## config.mk

```make
export PLATFORM = ihp-sg13g2
export DESIGN_NAME = stage_mem_lsu_flat
export DESIGN_NICKNAME = d
export VERILOG_FILES = /design/src/rtl/stage_mem_lsu_if.sv /design/src/rtl/stage_mem_lsu.sv /design/src/flat_wrapper.sv
export SDC_FILE = /design/constraint.sdc
export NUM_CORES = 1
export LEC_CHECK = 0
export CORE_ASPECT_RATIO = 1.1
export CORE_MARGIN = 18
export CORE_UTILIZATION = 25
export CTS_BUF_LIST = sg13g2_buf_4
export CTS_CLUSTER_SIZE = 5
export DETAILED_ROUTE_END_ITERATION = 8
export DONT_BUFFER_PORTS = 1
export SLEW_MARGIN = 40
export SYNTH_ARGS = -nofsm -noshare
export SYNTH_HDL_FRONTEND = slang
export SYNTH_SLANG_ARGS = --single-unit
export TNS_END_PERCENT = 30
```

## constraint.sdc

```tcl
create_clock -name clk -period 1.9 [get_ports clk]
set_input_delay 0.19 -clock clk [delete_from_list [all_inputs] [get_ports clk]]
set_output_delay 0.19 -clock clk [all_outputs]
set_load 0.03 [all_outputs]
```

## src/rtl/stage_mem_lsu_if.sv

```systemverilog
// rtl/stage_mem_lsu_if.sv - data-memory bus between the MEM-stage LSU and the memory port
interface stage_mem_lsu_if #(
  parameter int DATA_W = 32,
  parameter int ADDR_W = 32
) ();
  localparam int NB = DATA_W / 8;

  logic              d_read;
  logic              d_write;
  logic [ADDR_W-1:0] dmem_address;
  logic [DATA_W-1:0] dmem_wdata;
  logic [NB-1:0]     mem_byte_enable;
  logic [DATA_W-1:0] d_rdata;
  logic              d_resp;

  modport master (
    output d_read,
    output d_write,
    output dmem_address,
    output dmem_wdata,
    output mem_byte_enable,
    input  d_rdata,
    input  d_resp
  );

  modport slave (
    input  d_read,
    input  d_write,
    input  dmem_address,
    input  dmem_wdata,
    input  mem_byte_enable,
    output d_rdata,
    output d_resp
  );
endinterface

```

## src/rtl/stage_mem_lsu.sv

```systemverilog
// rtl/stage_mem_lsu.sv - MEM-stage load/store unit: lane steering, load extension, bus handshake
module stage_mem_lsu #(
  parameter int DATA_W  = 32,
  parameter int ADDR_W  = 32,
  parameter int TIMEOUT = 0
) (
  input  logic              clk,
  input  logic              rst_n,
  input  logic              valid_in,
  input  logic              is_load,
  input  logic              is_store,
  input  logic [2:0]        funct3,
  input  logic [ADDR_W-1:0] addr_in,
  input  logic [DATA_W-1:0] store_data,
  stage_mem_lsu_if.master   dbus,
  output logic              stall,
  output logic [DATA_W-1:0] data_to_wb,
  output logic              wb_valid,
  output logic              misaligned,
  output logic              bus_err
);
  localparam int NB   = DATA_W / 8;
  localparam int OB   = $clog2(NB);
  localparam int TO_W = (TIMEOUT > 1) ? $clog2(TIMEOUT) : 1;
  localparam logic [TO_W-1:0] TO_LAST = (TIMEOUT > 0) ? TO_W'(TIMEOUT - 1) : '0;

  typedef enum logic [1:0] {IDLE, BUSY, DONE} state_t;

  state_t            state_q, state_d;
  logic              req;
  logic              unaligned;
  logic              bad_code;
  logic              mis_in;
  logic [OB-1:0]     off_in;
  logic [NB-1:0]     size_mask;
  logic [NB-1:0]     be_in;
  logic [DATA_W-1:0] wdata_in;
  logic [ADDR_W-1:0] addr_aligned;

  logic              stall_c;
  logic              accept;
  logic              finish_ok;
  logic              finish_to;
  logic              finish_mis;

  logic [OB-1:0]     off_q;
  logic [2:0]        f3_q;
  logic              ld_q;
  logic              mis_q;
  logic              berr_q;
  logic [TO_W-1:0]   to_cnt;

  logic [DATA_W-1:0] ld_shift;
  logic [DATA_W-1:0] lo_mask;
  logic              sign_bit;
  logic [DATA_W-1:0] ld_ext;

  assign req          = valid_in & (is_load | is_store);
  assign off_in       = addr_in[OB-1:0];
  assign addr_aligned = {addr_in[ADDR_W-1:OB], OB'(0)};
  assign wdata_in     = store_data << {off_in, 3'b000};
  assign bad_code     = (DATA_W == 32) &&
                        (funct3 == 3'b011 || funct3 == 3'b110 || funct3 == 3'b111);
  assign mis_in       = unaligned | bad_code;

  // Access size comes from funct3[1:0]; the sign/unsigned bit only matters on loads.
  always_comb begin
    unaligned = 1'b0;
    size_mask = '1;
    case (funct3[1:0])
      2'b00: begin unaligned = 1'b0;          size_mask = NB'(4'h1); end
      2'b01: begin unaligned = addr_in[0];    size_mask = NB'(4'h3); end
      2'b10: begin unaligned = |addr_in[1:0]; size_mask = NB'(4'hF); end
      default: begin unaligned = |addr_in[2:0]; size_mask = '1; end
    endcase
    be_in = is_load ? '1 : (size_mask << off_in);
  end

  always_comb begin
    state_d    = state_q;
    stall_c    = 1'b0;
    accept     = 1'b0;
    finish_ok  = 1'b0;
    finish_to  = 1'b0;
    finish_mis = 1'b0;
    case (state_q)
      IDLE: begin
        if (req) begin
          stall_c = 1'b1;
          if (mis_in) begin
            state_d    = DONE;
            finish_mis = 1'b1;
          end else begin
            state_d = BUSY;
            accept  = 1'b1;
          end
        end
      end
      BUSY: begin
        stall_c = 1'b1;
        // A response in the timeout cycle still counts as a normal completion.
        if (dbus.d_resp) begin
          state_d   = DONE;
          finish_ok = 1'b1;
        end else if (TIMEOUT > 0 && to_cnt == TO_LAST) begin
          state_d   = DONE;
          finish_to = 1'b1;
        end
      end
      DONE:    state_d = IDLE;
      default: state_d = IDLE;
    endcase
  end

  assign ld_shift = dbus.d_rdata >> {off_q, 3'b000};

  always_comb begin
    lo_mask  = '1;
    sign_bit = 1'b0;
    case (f3_q[1:0])
      2'b00: begin lo_mask = DATA_W'(8'hFF);         sign_bit = ld_shift[7];  end
      2'b01: begin lo_mask = DATA_W'(16'hFFFF);      sign_bit = ld_shift[15]; end
      2'b10: begin lo_mask = DATA_W'(32'hFFFF_FFFF); sign_bit = ld_shift[31]; end
      default: begin lo_mask = '1; sign_bit = 1'b0; end
    endcase
    ld_ext = (ld_shift & lo_mask) | ({DATA_W{sign_bit & ~f3_q[2]}} & ~lo_mask);
  end

  always_ff @(posedge clk or negedge rst_n) begin
    if (!rst_n) begin
      state_q              <= IDLE;
      dbus.d_read          <= 1'b0;
      dbus.d_write         <= 1'b0;
      dbus.dmem_address    <= '0;
      dbus.dmem_wdata      <= '0;
      dbus.mem_byte_enable <= '0;
      data_to_wb           <= '0;
      off_q                <= '0;
      f3_q                 <= '0;
      ld_q                 <= 1'b0;
      mis_q                <= 1'b0;
      berr_q               <= 1'b0;
      to_cnt               <= '0;
    end else begin
      state_q <= state_d;
      if (accept) begin
        dbus.d_read          <= is_load;
        dbus.d_write         <= ~is_load;
        dbus.dmem_address    <= addr_aligned;
        dbus.dmem_wdata      <= wdata_in;
        dbus.mem_byte_enable <= be_in;
        off_q                <= off_in;
        f3_q                 <= funct3;
        ld_q                 <= is_load;
        to_cnt               <= '0;
      end else if (state_q == BUSY && state_d == BUSY) begin
        to_cnt <= to_cnt + TO_W'(1);
      end
      if (finish_ok || finish_to || finish_mis) begin
        dbus.d_read  <= 1'b0;
        dbus.d_write <= 1'b0;
        mis_q        <= finish_mis;
        berr_q       <= finish_to;
        data_to_wb   <= (finish_ok && ld_q) ? ld_ext : '0;
      end
    end
  end

  assign stall      = stall_c & rst_n;
  assign wb_valid   = (state_q == DONE);
  assign misaligned = (state_q == DONE) & mis_q;
  assign bus_err    = (state_q == DONE) & berr_q;
endmodule

```

## src/flat_wrapper.sv

```systemverilog
// flat-port wrapper written by rule: the top's interface ports become plain ports
module stage_mem_lsu_flat 
#(
  parameter int DATA_W  = 32,
  parameter int ADDR_W  = 32,
  parameter int TIMEOUT = 0
)
  (clk, rst_n, valid_in, is_load, is_store, funct3, addr_in, store_data, stall, data_to_wb, wb_valid, misaligned, bus_err, dbus_d_read, dbus_d_write, dbus_dmem_address, dbus_dmem_wdata, dbus_mem_byte_enable, dbus_d_rdata, dbus_d_resp);
  stage_mem_lsu_if #(.DATA_W(DATA_W), .ADDR_W(ADDR_W)) dbus_i ();
  input  logic clk;
  input  logic rst_n;
  input  logic valid_in;
  input  logic is_load;
  input  logic is_store;
  input  logic [2:0] funct3;
  input  logic [ADDR_W-1:0] addr_in;
  input  logic [DATA_W-1:0] store_data;
  output logic stall;
  output logic [DATA_W-1:0] data_to_wb;
  output logic wb_valid;
  output logic misaligned;
  output logic bus_err;
  output wire logic [$bits(dbus_i.d_read)-1:0] dbus_d_read;
  output wire logic [$bits(dbus_i.d_write)-1:0] dbus_d_write;
  output wire logic [$bits(dbus_i.dmem_address)-1:0] dbus_dmem_address;
  output wire logic [$bits(dbus_i.dmem_wdata)-1:0] dbus_dmem_wdata;
  output wire logic [$bits(dbus_i.mem_byte_enable)-1:0] dbus_mem_byte_enable;
  input wire logic [$bits(dbus_i.d_rdata)-1:0] dbus_d_rdata;
  input wire logic [$bits(dbus_i.d_resp)-1:0] dbus_d_resp;
  assign dbus_d_read = dbus_i.d_read;
  assign dbus_d_write = dbus_i.d_write;
  assign dbus_dmem_address = dbus_i.dmem_address;
  assign dbus_dmem_wdata = dbus_i.dmem_wdata;
  assign dbus_mem_byte_enable = dbus_i.mem_byte_enable;
  assign dbus_i.d_rdata = dbus_d_rdata;
  assign dbus_i.d_resp = dbus_d_resp;
  stage_mem_lsu #(.DATA_W(DATA_W), .ADDR_W(ADDR_W), .TIMEOUT(TIMEOUT)) u_core (.clk(clk), .rst_n(rst_n), .valid_in(valid_in), .is_load(is_load), .is_store(is_store), .funct3(funct3), .addr_in(addr_in), .store_data(store_data), .dbus(dbus_i), .stall(stall), .data_to_wb(data_to_wb), .wb_valid(wb_valid), .misaligned(misaligned), .bus_err(bus_err));
endmodule
```

==> qor.tcl, run 1 <==
set qor(netlist-cell-type-count) 37
set qor(top_level_ports) 211
set qor(clock_latency_at_the_later_pin_of_the_worst_skew_pair_ps) 310
set qor(post_cts_resized) 0
set qor(ff_latch_area_mm2) 0.00534
set qor(routed_wirelength_um) 25100
set qor(number_of_global_route_vias_before_repair) 3914
set qor(criticalPathCategory) {flop to flop}
set qor(timing.rr.start) {u_core.state_q[1]$_DFFE_PN0P_}
set qor(skew_ps) 7.45
set qor(design.final.nets) 663
set qor(grt_setup_unrepaired) {no}
set qor(multi_input_comb_area_mm2) 0.00423
set qor(tritoncts) {built}
set qor(route.top_layer_used) {Metal5}
set qor(layout_commonest_cell) {sg13g2_dfrbpq_1}
set qor(power.static_leakage_nw) 1880
set qor(pins_over_slew_limit) 0
set qor(wl_on_metal2_um) 12900
set qor(fillerInstances) 2677
set qor(worst_setup_path_start_kind) {flop}
set qor(path_clk_slew_ps) 50
set qor(dp_hpwl_um) 19400
set qor(syn_avg_cell_area_um2) 20.4
set qor(regToRegEndpoint) {u_core.dbus.dmem_wdata[8]$_DFFE_PN0P_}
set qor(clock_tree.htree_level_count) 4
set qor(final_hold_violation_count) 3
set qor(grt_first_pass_wirelength_um) 34600
set qor(power_per_cell_area_mw_per_mm2) 612
set qor(crit_start) {u_core.state_q[1]$_DFFE_PN0P_}
set qor(relSlewSlack_pct) 76.0
set qor(initial_utilization_pct) 25.5
set qor(grt_max_degree) 111
set qor(synthesis.yosys.warnings) 1
set qor(total_of_buffers_placed_on_input_and_output_ports) 0
set qor(rrSetupSlack_ps) 510
set qor(fin_total_pwr_mw) 6.66
set qor(rows) 55
set qor(cp_data_arrival_time_ps) 1580
set qor(vias_per_cell) 6.84
set qor(setup_viol_count_final) 0
set qor(area_of_all_placed_cells_without_fillers_mm2) 0.0109
set qor(peakVddDrop_mv) 8.34
set qor(route.detailed.wl_per_inst_um) 44.9
set qor(root_buffer) {sg13g2_buf_4}
set qor(route.metal3.wl_um) 11700
set qor(route.antenna.remaining_nets) 0
set qor(gp_routability_congestion) 0.599
set qor(num_antenna_cells) 0
set qor(outcome) {finished, violations left}
set qor(detailroute.via_count) 3821
set qor(initialDrtViolationCount) 217
set qor(post-route-min-period_ps) 1390
set qor(area_growth_syn_to_layout_pct) 6.32
set qor(taps) 0
set qor(post_synth_inst_count) 500
set qor(max_clock_freq_mhz) 719
set qor(layoutNonFillerInstCount) 559
set qor(die_height_um) 248
set qor(cts.path.max_buffers) 2
set qor(number_of_antenna_violations_at_the_first_check_in_global_routing) 0
set qor(remaining_drc_errors) 0
set qor(violations_in_the_final_reports) {hold timing, fanout limit}
set qor(path_max_fanout) 8
set qor(required_arrival_time_at_the_worst_endpoint_ps) 2090
set qor(timing.reg2reg.worst_path_depth) 6
set qor(post_cts_setup_buffer_count) 0
set qor(drt_pre_antenna_iters) 4
set qor(detailroute.wirelength.metal4_um) 487
set qor(tightestPinTransition_ps) 602
set qor(cts_inserted_buffers) 17
set qor(mostFrequentLayoutCells) {109 x sg13g2_dfrbpq_1, 105 x sg13g2_mux2_1, 44 x sg13g2_dlygate4sd3_1, 34 x sg13g2_a21oi_1, 32 x sg13g2_nand2b_1}
set qor(final.period_utilization_pct) 73.2
set qor(drv_fanout) 2
set qor(synth-seq-cells) 109
set qor(design.core.area_mm2) 0.0400
set qor(drive_above_1_share_pct) 6.62
set qor(critPathCaptureType) {flop}
set qor(hold_path_class) {input port to asynchronous set/reset pin}
set qor(worst_slack_on_hold_paths_ps) -1.05
set qor(maxcap_violations) 0
set qor(setup-tns-final_ps) 0
set qor(post-place-cells) 495
set qor(dpl-instance-area_mm2) 0.00989
set qor(globalRouteTotalUtil_pct) 5.70
set qor(synth.yosys.seq_area_share_pct) 52.2
set qor(floorplan.die_area_mm2) 0.0568
set qor(numClockSinks) 109
set qor(globalRouteOverflowTotal) 0
set qor(mappedNetlistArea_mm2) 0.0102
set qor(dieWidth_um) 229
set qor(cts.hold.buffers_added) 35
critical path, cell delays in order (launching register included):
cell and delay, ps:
sg13g2_dfrbpq_1 210, sg13g2_or2_2 150, sg13g2_nor2_2 90, sg13g2_nor2b_2 250, sg13g2_buf_2 210, sg13g2_buf_2 190, sg13g2_mux2_1 190
cell families after synthesis:
kind of cell	Yosys count	share of synthesized area, %
AO/OA/AOI/OAI	81	8.01
buffers and inverters	49	6.35
flip-flops	109	52.2
multiplexers	107	19.2
other	1	0.0710
AND/OR/NAND/NOR	153	14.1
where the power goes:
group	internal, mW	total (mW)	switching [mW]
Sequential	3.93	4.83	0.895
Clock	0.333	0.828	0.494
Combinational	0.611	1.00	0.390
cells in the mapped netlist, drive strengths merged:
master  instances  share of area, %
a221oi          1              0.14
nand4           1              0.11
tielo           1             0.071
a21oi          36               3.3
a22oi          22               2.3
nor3            4              0.50
a21o            8              0.99
or4             2              0.28
nor2b          15               1.4
or3             9               1.1
mux2          106                19
nand3           1             0.089
buf            39               5.8
mux4            1              0.37
and3            8              0.99
nand3b          3              0.37
dfrbpq        109                52
nand2          26               1.8
or2             4              0.39
nor4            2              0.43
o21ai          14               1.2
nand2b         32               2.8
inv            10              0.57
and2           25               2.2
nor2           21               1.5
sequential cells by signal, summed over array words and instances, names as in the netlist:
register	count
u_core.data_to_wb	32
u_core.dbus.dmem_wdata	32
u_core.dbus.dmem_address	30
u_core.dbus.mem_byte_enable	4
u_core.f3_q	3
u_core.off_q	2
u_core.state_q	2
u_core.dbus.d_read	1
u_core.dbus.d_write	1
u_core.ld_q	1
u_core.mis_q	1
stage by stage:
step | setup WS, ps | util [%]
finish | 510 | 27.2
global placement | 472 | 24.7
global route | 396 | 27.2
detailed placement | 474 | 24.7
CTS | 498 | 26.8
floorplan | 868 | -
how the worst max path moves through the flow:
stage	to	slack, ps	depth (start not counted)
after floorplan	u_core.data_to_wb[21]$_DFFE_PN0P_	870	7
after global placement	u_core.dbus.dmem_wdata[8]$_DFFE_PN0P_	470	6
after detailed placement	u_core.dbus.dmem_wdata[12]$_DFFE_PN0P_	470	6
after CTS	u_core.dbus.dmem_wdata[8]$_DFFE_PN0P_	500	6
after global routing	u_core.dbus.dmem_address[25]$_DFFE_PN0P_	400	6
final	u_core.dbus.dmem_wdata[8]$_DFFE_PN0P_	510	6
cell type report:
type                            instances  share of cell area [%]
Clock buffer                           17                    2.27
Sequential cell                       109                    49.1
Multi-Input combinational cell        341                    38.9
Inverter                               10                   0.534
Tie cell                                3                   0.200
Clock inverter                          3                   0.150
Timing Repair Buffer                   76                    8.83
per-layer routing:
metal	vias up	GRT usage, %
Metal1	1936	-
Metal3	63	9.47
Metal2	1820	13.6
Metal4	2	0.129
Metal5	-	0
No activity file was read; power rests on OpenSTA's default activity.
==> run 2, diff against run 1 <==
==> constraint.sdc (replaced) <==
create_clock -name clk -period 1.3 [get_ports clk]
set_input_delay 0.13 -clock clk [delete_from_list [all_inputs] [get_ports clk]]
set_output_delay 0.13 -clock clk [all_outputs]
set_load 0.03 [all_outputs]
==> run 2 against run 1 <==
  * The flow still finishes with violations (hold timing, fanout limit)
  * Final area up 4.7%
  * Global-route usage about the same
  * Sequential share of layout area down 2.2 points
  * Clock power up 47%
  * Register-to-register slack worse by 440 ps
  * Flip-flop and latch count unchanged
  * Non-clock buffer count up 32
  * Combinational power up 60%
  * Utilization up 1.3 points
  * Setup slack worse by 440 ps
  * Clock skew down 0.71 ps
  * Critical endpoint is now u_core.data_to_wb[23]$_DFFE_PN0P_
  * Largest power group unchanged
==> qor.tcl, run 2 (same netlist as run 1, synthesis figures left out) <==
set qor(clock_latency_at_the_later_pin_of_the_worst_skew_pair_ps) 300
set qor(die_height_um) 248
set qor(detailroute.via_count) 3957
set qor(total_switching_power_mw) 2.67
set qor(cell_internal_pwr_mw) 7.21
set qor(regToRegEndpoint) {u_core.data_to_wb[23]$_DFFE_PN0P_}
set qor(path_max_fanout) 7
set qor(vias_per_cell) 6.70
set qor(share_of_power_burned_in_the_clock_network_pct) 12.3
set qor(final_hold_violation_count) 2
set qor(initial_utilization_pct) 25.5
set qor(setup_viol_count_final) 0
set qor(gp_routability_congestion) 0.603
set qor(rows) 55
set qor(path_clk_slew_ps) 60
set qor(hold_path_class) {input port to flop}
set qor(mostFrequentLayoutCells) {109 x sg13g2_dfrbpq_1, 105 x sg13g2_mux2_1, 64 x sg13g2_dlygate4sd3_1, 34 x sg13g2_a21oi_1, 32 x sg13g2_nand2b_1}
set qor(power.combinational.fraction_pct) 16.2
set qor(fillerInstances) 2642
set qor(post-route-min-period_ps) 1230
set qor(remaining_drc_errors) 0
set qor(grt_first_pass_wirelength_um) 34900
set qor(grt_setup_unrepaired) {no}
set qor(critPathCaptureType) {flop}
set qor(criticalPathCategory) {flop to flop}
set qor(worst_slack_on_hold_paths_ps) -8.05
set qor(layout_commonest_cell) {sg13g2_dfrbpq_1}
set qor(tightestPinTransition_ps) 794
set qor(ordered_list_of_cells_on_the_worst_path) {mux4_1 > a21oi_2 > a221oi_1 > buf_1 > nand2b_1}
set qor(setup-tns-final_ps) 0
set qor(route.metal3.wl_um) 12600
set qor(rrSetupSlack_ps) 70
set qor(design.core.area_mm2) 0.0400
set qor(drv_fanout) 5
set qor(seq_power_share_pct) 71.5
set qor(globalRouteTotalUtil_pct) 5.75
set qor(floorplan.die_area_mm2) 0.0568
set qor(numClockSinks) 109
set qor(cp_data_arrival_time_ps) 1420
set qor(final.period_utilization_pct) 94.9
set qor(drive_above_1_share_pct) 8.12
set qor(dieWidth_um) 229
set qor(maxcap_violations) 0
set qor(total_of_buffers_placed_on_input_and_output_ports) 0
set qor(num_antenna_cells) 0
set qor(number_of_global_route_vias_before_repair) 4091
set qor(min_from) {addr_in[1]}
set qor(number_of_antenna_violations_at_the_first_check_in_global_routing) 1
set qor(worst_setup_path_start_kind) {flop}
set qor(area_of_all_placed_cells_without_fillers_mm2) 0.0114
set qor(peakVddDrop_mv) 12.7
set qor(initialDrtViolationCount) 186
set qor(skew_ps) 6.74
set qor(postLayoutCoreUtil_pct) 28.4
set qor(max_clock_freq_mhz) 810
set qor(dpl-instance-area_mm2) 0.00999
set qor(layout_top_registers) {u_core.data_to_wb: 32 flops, u_core.dbus.dmem_wdata: 32 flops, u_core.dbus.dmem_address: 30 flops}
set qor(power.static_leakage_nw) 1860
set qor(timing.reg2reg.worst_path_depth) 5
set qor(drt_pre_antenna_iters) 4
set qor(relSlewSlack_pct) 68.3
set qor(detailroute.wirelength.metal4_um) 445
set qor(power_per_cell_area_mw_per_mm2) 868
set qor(cp_slowest_cell) {sg13g2_mux4_1}
set qor(design.final.nets) 695
set qor(clock_tree.htree_level_count) 4
set qor(globalRouteOverflowTotal) 0
set qor(worst_hold_path.num_cells) 2
set qor(outcome) {finished, violations left}
set qor(required_arrival_time_at_the_worst_endpoint_ps) 1480
set qor(taps) 0
set qor(routed_wirelength_um) 26800
set qor(cts_inserted_buffers) 17
set qor(wl_on_metal2_um) 13700
set qor(route.antenna.remaining_nets) 0
set qor(top_level_ports) 211
set qor(pins_over_slew_limit) 0
set qor(dp_hpwl_um) 18900
set qor(tritoncts) {built}
set qor(sw_frac_of_total_pct) 27.0
set qor(max_stage_delay_ps) 280
set qor(cts.path.max_buffers) 2
set qor(violations_in_the_final_reports) {hold timing, fanout limit}
set qor(route.detailed.wl_per_inst_um) 45.3
set qor(area_growth_syn_to_layout_pct) 11.3
set qor(min_to) {u_core.dbus.dmem_wdata[10]$_DFFE_PN0P_}
set qor(timing.rr.start) {u_core.off_q[0]$_DFFE_PN0P_}
set qor(route.top_layer_used) {Metal4}
set qor(grt_max_degree) 84
set qor(root_buffer) {sg13g2_buf_4}
## run 2: worst max path at each step
stage               slack, ps  depth (start not counted)                          start                           endpoint
floorplan                 270                          7    u_core.off_q[0]$_DFFE_PN0P_  u_core.data_to_wb[21]$_DFFE_PN0P_
global route                6                          7  u_core.state_q[1]$_DFFE_PN0P_  u_core.data_to_wb[23]$_DFFE_PN0P_
global placement           70                          7  u_core.state_q[1]$_DFFE_PN0P_  u_core.data_to_wb[27]$_DFFE_PN0P_
detailed placement         90                          7  u_core.state_q[1]$_DFFE_PN0P_  u_core.data_to_wb[27]$_DFFE_PN0P_
finish                     70                          5    u_core.off_q[0]$_DFFE_PN0P_  u_core.data_to_wb[23]$_DFFE_PN0P_
CTS                        50                          7  u_core.state_q[1]$_DFFE_PN0P_  u_core.data_to_wb[27]$_DFFE_PN0P_
## run 2: repair_timing
item	4_1_cts	5_1_grt
resized for setup	0	3
setup buffers	0	2
endpoints found under the hold margin	82	10
setup endpoints to repair	0	27
hold buffers	54	10
## run 2: final cells by class
cell class	count	area, µm²	share of cell area (%)
Tie cell	3	21.8	0.191
Clock inverter	3	16.3	0.144
Timing Repair Buffer	108	1470	12.9
Sequential cell	109	5340	46.9
Clock buffer	17	247	2.17
Inverter	10	58.1	0.510
Multi-Input combinational cell	341	4230	37.2
## run 2: per-stage QoR
stage          std cells  worst slack [ps]  total power, mW
4_1_cts              574              52.9             9.91
6_report             591              65.9             9.88
5_1_grt              591              6.47             10.3
3_3_place_gp         500              74.3             8.55
3_5_place_dp         500              85.4             8.56
2_1_floorplan        502               268             8.13
## run 2: worst max-delay path, delay by kind of cell, from the launching register on
| family | cells | cell delay [ps] |
|---|---|---|
| AO/OA/AOI/OAI | 2 | 310 |
| flip-flops | 1 | 240 |
| buffers and inverters | 1 | 200 |
| AND/OR/NAND/NOR | 1 | 100 |
| multiplexers | 1 | 280 |
## run 2: per-layer routing
layer	GRT usage [%]	up-vias
Metal1	-	1992
Metal2	13.7	1901
Metal5	0	-
Metal3	9.53	64
Metal4	0.144	0
## run 2: power by group through the flow
| stage | Clock (mW) | Sequential (mW) | Combinational (mW) |
|---|---|---|---|
| 4_1_cts | 1.29 | 7.09 | 1.52 |
| 3_5_place_dp | 0 | 7.14 | 1.42 |
| 6_report | 1.22 | 7.06 | 1.60 |
| 5_1_grt | 1.39 | 7.17 | 1.73 |
| 2_1_floorplan | 0 | 6.83 | 1.30 |
| 3_3_place_gp | 0 | 7.16 | 1.39 |
==> run 3, diff against run 2 <==
--- a/config.mk
+++ b/config.mk
@@ -5,6 +5,8 @@
 export SDC_FILE = /design/constraint.sdc
 export NUM_CORES = 1
 export LEC_CHECK = 0
+export ABC_AREA = 1
+export CAP_MARGIN = 20
 export CORE_ASPECT_RATIO = 1.1
 export CORE_MARGIN = 18
 export CORE_UTILIZATION = 25
==> run 3 against run 2 <==
  * The run still ends with hold timing, fanout limit unresolved
  * Utilization down 0.19 points
  * Critical path depth rose by 4
  * Final cell count increased by 21%
  * Wire length shrank 4.1%
  * Flip-flop and latch count is the same
  * Sequential share of layout area increased by 0.56 points
  * Hold slack lost 49 ps
  * Clock power is essentially flat
  * Combinational power about the same
  * First-iteration DRC count is 7.5% higher
  * Final area down 1.2%
  * Synthesized cell count grew 24%
  * Critical path type is now input port to flop
  * Largest cell class unchanged
==> qor.tcl, run 3 <==
set qor(gp_routability_congestion) 0.596
set qor(criticalPathCategory) {input port to flop}
set qor(cts.path.max_buffers) 2
set qor(dp_hpwl_um) 19700
set qor(routed_wirelength_um) 25700
set qor(dieWidth_um) 228
set qor(clock_tree.htree_level_count) 4
set qor(die_height_um) 247
set qor(route.detailed.wl_per_inst_um) 35.9
set qor(hold_path_class) {input port to asynchronous set/reset pin}
set qor(num_antenna_cells) 0
set qor(cts_inserted_buffers) 17
set qor(fillerInstances) 2681
set qor(ff_latch_area_mm2) 0.00534
set qor(drive_above_1_share_pct) 7.55
set qor(required_arrival_time_at_the_worst_endpoint_ps) 1480
set qor(power.static_leakage_nw) 1840
set qor(synth.yosys.seq_area_share_pct) 52.5
set qor(tightestPinTransition_ps) 747
set qor(seq_power_share_pct) 71.1
set qor(multi_input_comb_area_mm2) 0.00387
set qor(vias_per_cell) 6.14
set qor(number_of_global_route_vias_before_repair) 4491
set qor(mappedNetlistArea_mm2) 0.0102
set qor(numClockSinks) 109
set qor(cell_internal_pwr_mw) 6.98
set qor(pins_over_slew_limit) 0
set qor(netlist-cell-type-count) 24
set qor(violations_in_the_final_reports) {hold timing, fanout limit}
set qor(grt_setup_unrepaired) {yes}
set qor(layout_top_registers) {u_core.data_to_wb: 32 flops, u_core.dbus.dmem_wdata: 32 flops, u_core.dbus.dmem_address: 30 flops}
set qor(path_max_fanout) 7
set qor(total_switching_power_mw) 2.83
set qor(relSlewSlack_pct) 70.2
set qor(cp_data_arrival_time_ps) 1400
set qor(route.metal3.wl_um) 12400
set qor(total_of_buffers_placed_on_input_and_output_ports) 0
set qor(remaining_drc_errors) 0
set qor(post_synth_inst_count) 621
set qor(netlist_top_cells_area) {sg13g2_dfrbpq_1 53%, sg13g2_nand2_1 9.4%, sg13g2_o21ai_1 9.3%}
set qor(design.core.area_mm2) 0.0398
set qor(cp_common_cell) {sg13g2_nand2_2}
set qor(synthesis.yosys.warnings) 1
set qor(timing.reg2reg.worst_path_depth) 7
set qor(top_level_ports) 211
set qor(initialDrtViolationCount) 200
set qor(wl_on_metal2_um) 12700
set qor(yosysTopAreaCell) {sg13g2_dfrbpq_1}
set qor(maxcap_violations) 0
set qor(path_clk_slew_ps) 60
set qor(critPathCaptureType) {flop}
set qor(layout_commonest_cell) {sg13g2_nand2_1}
set qor(final.period_utilization_pct) 93.8
set qor(synth-seq-cells) 109
set qor(power_per_cell_area_mw_per_mm2) 873
set qor(post-synth-top-count-cell) {sg13g2_nand2_1}
set qor(peakVddDrop_mv) 13.8
set qor(regToRegEndpoint) {u_core.data_to_wb[4]$_DFFE_PN0P_}
set qor(skew_ps) 11.1
set qor(syn_avg_cell_area_um2) 16.4
set qor(area_growth_syn_to_layout_pct) 10.6
set qor(postLayoutCoreUtil_pct) 28.2
set qor(power.combinational.fraction_pct) 16.3
set qor(post-route-min-period_ps) 1220
set qor(outcome) {finished, violations left}
set qor(drv_fanout) 3
set qor(dominantRegCellSynth) {sg13g2_dfrbpq_1}
set qor(sw_frac_of_total_pct) 28.9
set qor(worst_setup_path_start_kind) {input port}
set qor(detailroute.via_count) 4387
set qor(cp_slowest_cell) {sg13g2_dlygate4sd3_1}
set qor(setup_viol_count_final) 0
set qor(worst_slack_on_hold_paths_ps) -56.9
set qor(globalRouteTotalUtil_pct) 5.87
set qor(globalRouteOverflowTotal) 0
set qor(synth_top_area_share_pct) 52.5
set qor(number_of_antenna_violations_at_the_first_check_in_global_routing) 0
set qor(timing.rr.start) {u_core.off_q[0]$_DFFE_PN0P_}
set qor(yosys-top-cells-count) {131 x sg13g2_nand2_1, 109 x sg13g2_dfrbpq_1, 104 x sg13g2_o21ai_1}
set qor(design.final.nets) 819
set qor(setup-tns-final_ps) 0
set qor(root_buffer) {sg13g2_buf_4}
set qor(mostFrequentLayoutCells) {131 x sg13g2_nand2_1, 109 x sg13g2_dfrbpq_1, 104 x sg13g2_o21ai_1, 66 x sg13g2_inv_1, 47 x sg13g2_dlygate4sd3_1}
set qor(final_hold_violation_count) 58
set qor(rrSetupSlack_ps) 130
set qor(route.antenna.remaining_nets) 0
set qor(initial_utilization_pct) 25.5
set qor(max_stage_delay_ps) 390
set qor(grt_max_degree) 111
set qor(grt_first_pass_wirelength_um) 36100
set qor(drt_pre_antenna_iters) 4
set qor(share_of_power_burned_in_the_clock_network_pct) 12.6
set qor(ordered_list_of_cells_on_the_worst_path) {dlygate4sd3_1 > inv_1 > nand2_2 > o21ai_1 > nand2_2 > buf_1 > buf_4 > buf_2 > mux2_1}
set qor(max_clock_freq_mhz) 820
set qor(rows) 55
set qor(detailroute.wirelength.metal4_um) 484
set qor(floorplan.die_area_mm2) 0.0565
set qor(tritoncts) {built}
set qor(taps) 0
set qor(clock_latency_at_the_later_pin_of_the_worst_skew_pair_ps) 310
[run 3: changes by cell type in the layout (fill, tap and decap cells not counted), sizes merged, moves of 20 or more]
cell   before  now
nand2      26  135
o21ai      14  104
mux2      106   45
inv        13   70
and2       25    0
nand3       1   26
buf        61   81
[run 3: worst max path at each step]
stage                                       start  slack (ps)                                        to
floorplan                              addr_in[0]         260    u_core.dbus.dmem_wdata[23]$_DFFE_PN0P_
global placement    u_core.state_q[1]$_DFFE_PN0P_          80          u_core.data_to_wb[7]$_DFFE_PN0P_
detailed placement  u_core.state_q[1]$_DFFE_PN0P_          80          u_core.data_to_wb[7]$_DFFE_PN0P_
CTS                                    addr_in[1]           8  u_core.dbus.dmem_address[14]$_DFFE_PN0P_
global route        u_core.state_q[1]$_DFFE_PN0P_         -50                                     stall
finish                                  funct3[0]          80  u_core.dbus.dmem_address[19]$_DFFE_PN0P_
[run 3: through the flow]
step | setup slack [ps] | power (mW) | instance area (µm²) | std cells | hold slack [ps]
after detailed placement | 82.5 | 8.52 | 10100 | 642 | 224
final | 80.3 | 9.82 | 11200 | 715 | -56.9
after CTS | 8.47 | 9.84 | 11100 | 707 | -61.8
after global routing | -48.9 | 10.3 | 11200 | 715 | -16.5
after global placement | 84.0 | 8.50 | 10100 | 642 | 220
after floorplan | 256 | 8.04 | 10200 | 623 | 211
[run 3: final cells by class]
class | count | area share [%]
clock inverters | 3 | 0.145
flip-flops and latches | 109 | 47.5
multi-input cells | 404 | 34.4
tie cells | 3 | 0.194
inverters | 67 | 3.40
repair buffers | 112 | 12.2
clock buffers | 17 | 2.19
[run 3: routing by layer]
metal / up-vias / GRT usage [%] / share of wire, %
Metal5: - / 0 / 0
Metal4: 0 / 0.0841 / 1.9
Metal3: 80 / 10.3 / 49
Metal2: 2015 / 13.4 / 50
Metal1: 2292 / - / -
[run 3: logic make-up after synthesis]
group	share of synthesized area, %
AO/OA/AOI/OAI	13.0
buffers and inverters	9.30
flip-flops	52.5
multiplexers	8.03
other	0.0714
AND/OR/NAND/NOR	17.1
[run 3: what timing repair did]
item,in CTS,in global routing
hold buffers,45,3
setup buffers,0,5
resized for setup,0,9
setup endpoints to repair,0,45
hold endpoints to repair,109,15
[run 3: worst max-delay path, delay by kind of cell]
kind            cells  cell delay, ps
buf+inv             5             810
simple gates        2             170
mux                 1             150
compound gates      1             140
[run 3: power groups by stage]
stage          Sequential [mW]  Clock, mW  Combinational, mW
2_1_floorplan             6.76          0               1.28
3_3_place_gp              7.06          0               1.44
3_5_place_dp              7.05          0               1.47
4_1_cts                   7.00       1.29               1.55
5_1_grt                   7.06       1.42               1.79
6_report                  6.98       1.23               1.60
